### src/rtl/mss_tone_pkg.sv
// Shared types and helpers for the tone phase generator (TONE_GLIDE_EN selects glide retuning).
package mss_tone_pkg;

  typedef enum logic [1:0] {
    IDLE   = 2'd0,
    RUN    = 2'd1,
    FINISH = 2'd2
  } tone_state_t;

  localparam int ACC_W_DEF = 24;

  // The sine table has no entry for the all-ones code, so it folds onto address 0.
  function automatic logic [31:0] addr_fold(input logic [31:0] code, input int width);
    logic [31:0] max_code;
    max_code = (32'd1 << width) - 32'd1;
    if (code == max_code) begin
      return 32'd0;
    end else begin
      return code;
    end
  endfunction

endpackage

### src/rtl/tone_glide.sv
// Portamento stepper: moves the active tuning word toward its target by GLIDE_STEP, clamping at the target.
module tone_glide
  import mss_tone_pkg::*;
#(
  parameter int ACC_W      = ACC_W_DEF,
  parameter int GLIDE_STEP = 256
) (
  input  logic [ACC_W-1:0] cur_word,
  input  logic [ACC_W-1:0] target_word,
  output logic [ACC_W-1:0] next_word
);

  localparam logic [ACC_W-1:0] STEP = ACC_W'(GLIDE_STEP);

  // One glide step, never overshooting the target.
  always_comb begin
    next_word = cur_word;
    if (cur_word > target_word) begin
      if ((cur_word - target_word) > STEP) begin
        next_word = cur_word - STEP;
      end else begin
        next_word = target_word;
      end
    end else begin
      if ((target_word - cur_word) > STEP) begin
        next_word = cur_word + STEP;
      end else begin
        next_word = target_word;
      end
    end
  end

endmodule

### src/rtl/tone_phase_gen.sv
// Phase-accumulator NCO addressing a sine ROM; tones end only at a phase wrap.
// Define TONE_GLIDE_EN to glide between tuning words instead of retuning instantly.
module tone_phase_gen
  import mss_tone_pkg::*;
#(
  parameter int COUNT_SIZE = 8,
  parameter int ACC_W      = ACC_W_DEF
`ifdef TONE_GLIDE_EN
  , parameter int GLIDE_STEP = 256
`endif
) (
  input  logic                  CLK,
  input  logic                  RESETn,
  input  logic                  sample_tick,
  input  logic                  tone_on,
  input  logic                  tune_load,
  input  logic [ACC_W-1:0]      tune_word,
  output logic [COUNT_SIZE-1:0] ADDR,
  output logic                  busy,
  output logic                  wrap_pulse
);

  tone_state_t           state_r, state_next_s;
  logic [ACC_W-1:0]      acc_r, acc_next_s;
  logic [ACC_W-1:0]      pend_word_r, act_word_r, act_next_s, word_target_s;
  logic [ACC_W:0]        sum_s;
  logic                  wrap_next_s;
  logic [COUNT_SIZE-1:0] addr_top_s, addr_next_s;

  // A word loaded on a tick is forwarded so it takes effect from the very next tick.
  assign word_target_s = tune_load ? tune_word : pend_word_r;

`ifdef TONE_GLIDE_EN
  tone_glide #(
    .ACC_W      (ACC_W),
    .GLIDE_STEP (GLIDE_STEP)
  ) u_glide (
    .cur_word    (act_word_r),
    .target_word (word_target_s),
    .next_word   (act_next_s)
  );
`else
  assign act_next_s = word_target_s;
`endif

  assign sum_s       = {1'b0, acc_r} + {1'b0, act_word_r};
  assign addr_top_s  = acc_next_s[ACC_W-1 -: COUNT_SIZE];
  assign addr_next_s = COUNT_SIZE'(addr_fold(32'(addr_top_s), COUNT_SIZE));

  // Start/stop control and phase advance; FINISH only drops to IDLE on a wrap or a zero word.
  always_comb begin
    state_next_s = state_r;
    acc_next_s   = acc_r;
    wrap_next_s  = 1'b0;
    case (state_r)
      IDLE: begin
        acc_next_s = {ACC_W{1'b0}};
        if (tone_on) begin
          state_next_s = RUN;
        end else begin
          state_next_s = IDLE;
        end
      end
      RUN: begin
        if (sample_tick) begin
          acc_next_s  = sum_s[ACC_W-1:0];
          wrap_next_s = sum_s[ACC_W];
        end else begin
          acc_next_s  = acc_r;
        end
        if (!tone_on) begin
          state_next_s = FINISH;
        end else begin
          state_next_s = RUN;
        end
      end
      FINISH: begin
        if (sample_tick) begin
          acc_next_s  = sum_s[ACC_W-1:0];
          wrap_next_s = sum_s[ACC_W];
        end else begin
          acc_next_s  = acc_r;
        end
        if (tone_on) begin
          state_next_s = RUN;
        end else if (sample_tick && (sum_s[ACC_W] || (act_word_r == {ACC_W{1'b0}}))) begin
          state_next_s = IDLE;
          acc_next_s   = {ACC_W{1'b0}};
        end else begin
          state_next_s = FINISH;
        end
      end
      default: begin
        state_next_s = IDLE;
        acc_next_s   = {ACC_W{1'b0}};
      end
    endcase
  end

  // State, phase, tuning words and registered outputs.
  always_ff @(posedge CLK or negedge RESETn) begin
    if (!RESETn) begin
      state_r     <= IDLE;
      acc_r       <= {ACC_W{1'b0}};
      pend_word_r <= {ACC_W{1'b0}};
      act_word_r  <= {ACC_W{1'b0}};
      ADDR        <= {COUNT_SIZE{1'b0}};
      busy        <= 1'b0;
      wrap_pulse  <= 1'b0;
    end else begin
      state_r    <= state_next_s;
      acc_r      <= acc_next_s;
      ADDR       <= addr_next_s;
      busy       <= (state_next_s != IDLE);
      wrap_pulse <= wrap_next_s;
      if (tune_load) begin
        pend_word_r <= tune_word;
      end
      if (sample_tick) begin
        act_word_r <= act_next_s;
      end
    end
  end

endmodule

### config.mk
export PLATFORM = ihp-sg13g2
export DESIGN_NAME = tone_phase_gen
export DESIGN_NICKNAME = d
export VERILOG_FILES = /design/src/rtl/mss_tone_pkg.sv /design/src/rtl/tone_glide.sv /design/src/rtl/tone_phase_gen.sv
export SDC_FILE = /design/constraint.sdc
export NUM_CORES = 1
export LEC_CHECK = 0
export BUFFER_PORTS_ARGS = -buffer_cell sg13g2_buf_2
export CORE_MARGIN = 30
export CORE_UTILIZATION = 35
export CTS_CLUSTER_SIZE = 8
export DETAILED_ROUTE_END_ITERATION = 8
export PLACE_DENSITY_LB_ADDON = 0.3
export SLEW_MARGIN = 20
export SYNTH_ARGS = -nofsm -noshare
export SYNTH_HDL_FRONTEND = slang
export SYNTH_SLANG_ARGS = --single-unit
### constraint.sdc
create_clock -name CLK -period 4.7 [get_ports CLK]
set_input_delay 0.705 -clock CLK [delete_from_list [all_inputs] [get_ports CLK]]
set_output_delay 0.705 -clock CLK [all_outputs]
set_load 0.02 [all_outputs]
==> results.md, run 1 <==
- Outcome: complete, but fails checks
- Violations in the final reports: fanout limit
- Nature of the critical path endpoint: flop
- Slew headroom: 81.1%
- Gate count of the mapped netlist: 601
- Number of max-fanout violations in the final report: 1
- Critical register-to-register path startpoint: act_word_r[1]$_DFFE_PN0P_
- Post-route cell area: 0.0104 mm2
- Most frequent cells after synthesis: sg13g2_dfrbpq_1, sg13g2_nor2_1, sg13g2_buf_1, sg13g2_nand2_1, sg13g2_mux2_1
- Setup crit end: acc_r[6]$_DFF_PN0_
- Clock share of power: between 30% and 40%
- TritonCTS clock tree: done
- Routed WL per cell: 27.9 um
- Kind of critical path: flop to flop
- Number of clock sinks seen by CTS: 84
- Cell area after synthesis: 0.00950 mm2
- Net switching component of the power: 637 uW
- # resized after CTS: 0
- # setup viols final: 0
- Maximum clock rate: 0.433 GHz
- Sequential area share after synthesis: 43.3%
- Tapcell Cnt: 0
- Wirelength, routed: between 15,000 and 20,000 um
- P&R area growth vs syn: 9.74%
- Post-synth cell types: 31
- Syn Nets: 630
- Capturing point of the worst reg2reg path: acc_r[6]$_DFF_PN0_
- Clock latency on the worst-skew pair: about 300 ps
- Worst reg2reg path depth: 11
- P per Cell Area: 241 mW/mm2
- VDD IR-drop max: approximately 0.0054 V
- Number of nets still failing antenna checks after routing: 0
- Post-route clock skew: approximately 9.4 ps
- TritonCTS buffer count: 17
- Pin slew with the least headroom to its limit: 473 ps
- Total number of vias: approximately 4,200
- Initial antenna violation count: 0
- Total routed wire length on the Metal2 layer: 9510 um
- Hold violation count in the final report: 0
- Combinational fraction of design power: about a fifth
- Initial DRT Pass Iterations: 4
- Vias in the first global route: 4,437
- Number of ports placed on the die boundary: 39
- Part of the total power dissipated in sequential elements: 48.6%
- Nets@finish: 666
- Post-layout minimum cycle time: 2310 ps
- Metal3 Routed Length: 7980 um
- Max Root-Sink Buffers: 2
- Total half-perimeter wirelength after legalization and detailed placement: 14,200 um
- Net switching fraction of the power: 25.3%
- Inst Count DP: 618
- Most area-hungry cell type in the Yosys netlist: sg13g2_dfrbpq_1
- Number of vias per cell: around 6.5
- Proportion of netlist area held by the largest area contributor: 43.3%
- Depth of the CTS H-tree: 4
- Number of remaining DRC errors: 0
- Maximum Capacitance Violations: 0
- Primary FF master, synth: sg13g2_dfrbpq_1
- Cells taking the most area after synthesis: sg13g2_dfrbpq_1, sg13g2_mux2_1, sg13g2_nor2_1
- Internal Power: 1880 uW
- Worst min-delay path category: flop to flop
- Post-route clock period utilization: between 40 and 50%
- Number of placement rows: 43
- Non-filler cells in the finished layout: ~650
- Global placer's final weighted congestion: just under 0.5
- GRT Residual Overflow: 0
- Clock-pin slew on the worst setup and hold paths: approximately 30 ps
- Pre-CTS setup slack: 2360 ps
- Setup slack on the worst flop-to-flop path: 2390 ps
- Wire length of the first global-routing pass: about 29,000 um
- Metal4 wire length: between 500 and 600 um
- Static Leak: 1.08 uW
- Critical path fanouts, max: 8
- Y dimension of the die: 225 um
- Fillers: roughly 1,700
- Number of antenna cells inserted: 0
- Startpoint class of the critical path: flop
- Post-Route Hold Slack: 294 ps
- YS warnings: 1
- Fraction of layout instances using a drive strength above 1: about 9%
- # Post-CTS Setup Buffers: 0
- Number of buffers inserted for hold repair after clock tree synthesis: 0
- Iteration-0 DRC Markers: 205
- Count of input and output buffers: 38
- Seq cells post-synth: 84
- Placed instance area: 0.00961 mm2
- Aggregate global-route resource usage: 4.79%
- Core box area: 0.0267 mm2
- Source of the critical timing path: act_word_r[1]$_DFFE_PN0P_
- Total Negative Setup Slacks: 0 ps
- Root Buffer Master: sg13g2_buf_8
- Overall die area: between 0.05 and 0.06 mm2
- Cell with the most instances after synthesis: sg13g2_dfrbpq_1
- Initial Utilization: between 30 and 40%
- Horizontal die dimension: 225 um
- Crit path DAT: between 2000 and 2500 ps
- Topmost layer with routed signal wires: Metal5
- RSZ-0062 raised after global routing: no
- Number of pins with negative max-slew slack in the final report: 0
- Mean instance size in the synthesized netlist: 15.8 um2
- Least setup slack across all paths after layout: 2390 ps
- Pin count of the biggest net entering global routing: 17
- Worst path required time: 4870 ps
## area by class of cell
cell class                      count  area [um2]  area share [%]
Multi-Input combinational cell    435        4750            45.6
Sequential cell                    84        4120            39.5
Clock buffer                       17         749            7.19
Timing Repair Buffer               73         599            5.74
Inverter                           26         142            1.36
Clock inverter                     12        65.3           0.627
## power by group through the flow
stage / Clock (uW) / Combinational (uW) / Sequential, uW
floorplan: 0 / 458 / 1180
global placement: 0 / 530 / 1230
detailed placement: 0 / 533 / 1230
CTS: 774 / 537 / 1220
global route: 798 / 597 / 1240
finish: 758 / 536 / 1220
## registers in the layout, summed over array words and instances, names as in the netlist
signal and flops:
acc_r 24, act_word_r 24, pend_word_r 24, ADDR 8, state_r 2, busy 1
wrap_pulse 1
## per-layer routing
| layer | GRT usage, % | up-vias |
|---|---|---|
| Metal5 | 0 | - |
| Metal4 | 0 | 3 |
| Metal3 | 7.82 | 88 |
| Metal2 | 11.8 | 1930 |
| Metal1 | - | 2213 |
## critical path, cell delays in order (launching register included)
cell and delay, ps:
sg13g2_dfrbpq_1 240, sg13g2_a21o_1 150, sg13g2_a221oi_1 190, sg13g2_o21ai_1 200, sg13g2_nand3_1 180, sg13g2_nand3_1 280
sg13g2_a221oi_1 290, sg13g2_nor2b_2 130, sg13g2_buf_1 150, sg13g2_buf_1 150, sg13g2_buf_1 150, sg13g2_nor2_1 90
## per-stage QoR
stage,utilization [%],total power (uW)
2_1_floorplan,-,1630
3_3_place_gp,36.0,1760
3_5_place_dp,36.0,1760
5_1_grt,39.1,2630
6_report,39.1,2520
4_1_cts,39.1,2530
## worst min-delay path by stage
stage               slack (ps)              endpoint  cells past startpoint                 start
global placement           290  state_r[0]$_DFF_PN0_                      1  state_r[0]$_DFF_PN0_
CTS                        300  state_r[0]$_DFF_PN0_                      1  state_r[0]$_DFF_PN0_
global route               320  state_r[0]$_DFF_PN0_                      1  state_r[0]$_DFF_PN0_
finish                     290  state_r[0]$_DFF_PN0_                      1  state_r[0]$_DFF_PN0_
floorplan                  270  state_r[0]$_DFF_PN0_                      1  state_r[0]$_DFF_PN0_
detailed placement         290  state_r[0]$_DFF_PN0_                      1  state_r[0]$_DFF_PN0_
## logic make-up after synthesis
family	count (synthesis)	synth area share (%)
compound gates	105	11.6
buf+inv	82	6.63
flops	84	43.3
mux	42	8.02
simple gates	240	23.0
xor+xnor	48	7.34
## placed cells by master, fill, tap and decap left out, types with 16 or more instances in the layout
| master | Yosys | layout |
|---|---|---|
| sg13g2_mux2_1 | 42 | 42 |
| sg13g2_a21oi_1 | 35 | 35 |
| sg13g2_xnor2_1 | 22 | 22 |
| sg13g2_a21o_1 | 17 | 17 |
| sg13g2_buf_1 | 44 | 35 |
| sg13g2_nand2_1 | 44 | 44 |
| sg13g2_o21ai_1 | 30 | 30 |
| sg13g2_or2_1 | 18 | 18 |
| sg13g2_dfrbpq_1 | 84 | 84 |
| sg13g2_buf_2 | 6 | 38 |
| sg13g2_buf_16 | 0 | 16 |
| sg13g2_inv_1 | 26 | 38 |
| sg13g2_nand3_1 | 19 | 19 |
| sg13g2_nor2_1 | 58 | 58 |
| sg13g2_xor2_1 | 26 | 26 |
Note: power is estimated with default switching activity, not from simulation.
==> run 2: changes to the inputs <==
--- a/config.mk
+++ b/config.mk
@@ -5,6 +5,7 @@
 export SDC_FILE = /design/constraint.sdc
 export NUM_CORES = 1
 export LEC_CHECK = 0
+export ABC_AREA = 1
 export BUFFER_PORTS_ARGS = -buffer_cell sg13g2_buf_2
 export CORE_MARGIN = 30
 export CORE_UTILIZATION = 35
==> constraint.sdc (replaced) <==
create_clock -name CLK -period 2.2 [get_ports CLK]
set_input_delay 0.33 -clock CLK [delete_from_list [all_inputs] [get_ports CLK]]
set_output_delay 0.33 -clock CLK [all_outputs]
set_load 0.02 [all_outputs]
==> run 2 against run 1 <==
  * Via count down 7.9%
  * The flow finishes with violations (fanout limit, setup timing)
  * Count of clock-buffer cells in the layout did not move
  * Register-to-register slack worse by 2700 ps
  * Utilization up 6.0 points
  * Total power grew 110%
  * Synthesized cell count decreased by 12%
==> results.md, run 2 <==
- Most repeated library cell on the critical path: sg13g2_buf_1
- Worst reg2reg path depth: 32
- Number of buffers inserted for hold repair after clock tree synthesis: 0
- Most frequent cells in the layout: sg13g2_buf_1, sg13g2_nand2_1, sg13g2_inv_1
- P per Cell Area: 523 mW/mm2
- Outcome: complete, but fails checks
- Gate count of the mapped netlist: 526
- Maximum Capacitance Violations: 0
- Compound-Gate Fraction of Synth Area: 8.10%
- Startpoint class of the critical path: flop
- Number of nets still failing antenna checks after routing: 0
- Clock-pin slew on the worst setup and hold paths: 30 ps
- Max Root-Sink Buffers: 2
- Syn Nets: 555
- Post-route clock period utilization: 114%
- Global placer's final weighted congestion: 0.479
- Number of placement rows: 40
- Total Negative Setup Slacks: -3700 ps
- Largest registers: acc_r (24), act_word_r (24), pend_word_r (24)
- Horizontal die dimension: 212 um
- Depth of the CTS H-tree: 4
- Aggregate global-route resource usage: 4.91%
- Post-route clock skew: 8.87 ps
- Worst-path cell with the longest stage delay: sg13g2_dfrbpq_2
- Tapcell Cnt: 0
- Worst min-delay path category: input port to flop
- Post-Route Hold Slack: about 170 ps
- TritonCTS clock tree: done
- Kind of critical path: flop to flop
- Nature of the critical path endpoint: flop
- Total number of vias: slightly below 4,000
- Initial Utilization: 35.2%
- Leading cell type in the layout, fill and taps excluded: sg13g2_buf_1
- Routed WL per cell: between 20 and 25 um
- Combinational family with the most area after synthesis: simple AND/OR/NAND/NOR gates
- TritonCTS buffer count: 17
- Nets@finish: 729
- Cells taking the most area after synthesis: sg13g2_dfrbpq_1, sg13g2_nand2_1, sg13g2_mux2_1
- Max stage delay on crit path: 190 ps
- RSZ-0062 raised after global routing: yes
- Maximum clock rate: 0.398 GHz
- Critical path fanouts, max: 2
- Number of vias per cell: 5.49
- Xor and xnor area share after synthesis: 1.80%
- Violations in the final reports: fanout limit, setup timing
- Sequential area share after synthesis: about 50%
- Post-synth cell types: 29
- Y dimension of the die: 212 um
- Crit path DAT: 2690 ps
- Proportion of netlist area held by the largest area contributor: 50.9%
- Total half-perimeter wirelength after legalization and detailed placement: 12,100 um
- Fraction of layout instances using a drive strength above 1: 18.5%
- Number of antenna cells inserted: 0
- Initial DRT Pass Iterations: 5
- Pin count of the biggest net entering global routing: 17
- Clock latency on the worst-skew pair: 300 ps
- Slew headroom: 90.5%
- Most area-hungry cell type in the Yosys netlist: sg13g2_dfrbpq_1
- Core box area: 0.0229 mm2
- Least setup slack across all paths after layout: -315 ps
- Overall die area: 0.0449 mm2
- # setup viols final: 29
- Seq cells post-synth: 84
- Most frequent cells after synthesis: sg13g2_nand2_1, sg13g2_dfrbpq_1, sg13g2_inv_1
- Static Leak: between 0.8 and 0.9 uW
- VDD IR-drop max: around 0.022 V
- Number of clock sinks seen by CTS: 84
- Cell area after synthesis: 0.00808 mm2
- Number of pins with negative max-slew slack in the final report: 0
- Post-layout minimum cycle time: 2510 ps
- Share of cell area taken by muxes after synthesis: 6.73%
- GRT Residual Overflow: 0
- P&R area growth vs syn: 27.9%
- Worst path required time: 2380 ps
- Primary FF master, synth: sg13g2_dfrbpq_1
- Pin slew with the least headroom to its limit: 237 ps
- Simple-gate share of the synthesized area: between 20% and 30%
- Wire length of the first global-routing pass: 25,300 um
- Number of ports placed on the die boundary: 39
- Hold violation count in the final report: 0
- Cell with the most instances after synthesis: sg13g2_nand2_1
- Worst hold path depth: 2
- Iteration-0 DRC Markers: 141
- Number of max-fanout violations in the final report: 1
- Count of input and output buffers: 38
- Mean instance size in the synthesized netlist: ~15 um2
- Root Buffer Master: sg13g2_buf_8
- Wirelength, routed: 15,800 um
- YS warnings: 1
- Initial antenna violation count: 0
- Vias in the first global route: approximately 4,000
- Number of remaining DRC errors: 0
==> run 2: kinds of logic after synthesis <==
logic type | count (synthesis)
compound gates | 66
simple gates | 250
flops | 84
buf+inv | 86
xor+xnor | 10
mux | 30
==> run 2: worst paths after layout <==
kind / from / endpoint / slack (ps)
hold / removal: tone_on / state_r[1]$_DFF_PN0_ / 170
setup reg to reg: act_word_r[0]$_DFFE_PN0P_ / acc_r[2]$_DFF_PN0_ / -310
max in group asynchronous: RESETn / ADDR[6]$_DFF_PN0_ / 1360
setup / recovery: act_word_r[0]$_DFFE_PN0P_ / acc_r[2]$_DFF_PN0_ / -310
hold reg to reg: acc_r[6]$_DFF_PN0_ / acc_r[6]$_DFF_PN0_ / 320
min in group asynchronous: RESETn / acc_r[15]$_DFF_PN0_ / 290
==> run 2: stage by stage <==
stage          area [um2]  power [uW]  std cells  setup WS (ps)  utilization (%)
2_1_floorplan        8100        3240        526         0.0699                -
3_3_place_gp         9000        3620        639           -170             39.2
3_5_place_dp         9000        3640        639           -229             39.2
4_1_cts             10200        5340        709           -183             44.4
5_1_grt             10300        5670        710           -507             45.1
6_report            10300        5410        710           -315             45.1
==> run 2: cell type report <==
| type | instances | area [um2] |
|---|---|---|
| clock buffer | 17 | 749 |
| multi-input combinational | 356 | 3550 |
| fill | 1405 | 12600 |
| clock inverter | 12 | 65.3 |
| sequential | 84 | 4120 |
| inverter | 71 | 390 |
| timing repair buffer | 170 | 1460 |
==> run 2: what timing repair did <==
action / in CTS / in global routing
hold endpoints to repair: 0 / 0
gates resized for setup: 15 / 36
pin swaps: 3 / 11
setup buffers: 42 / 15
endpoints found under the setup margin: 28 / 35
==> run 2: critical path: cells and delay by family, from the launching register on <==
kind                   cells  cell delay, ps
AO/OA/AOI/OAI              4             320
flip-flops                 1             190
AND/OR/NAND/NOR            1              50
buffers and inverters     27            1800
==> run 2: layer usage <==
metal	up-vias	GRT usage (%)	wire, um
Metal5	-	0	0
Metal4	0	0.0975	536
Metal1	2126	-	-
Metal2	1709	12.2	8690
Metal3	66	7.86	6610
==> run 2: power breakdown <==
group	internal, uW	total [uW]	switching [uW]
clock network	1100	1600	494
registers	2420	2520	102
logic	601	1290	688
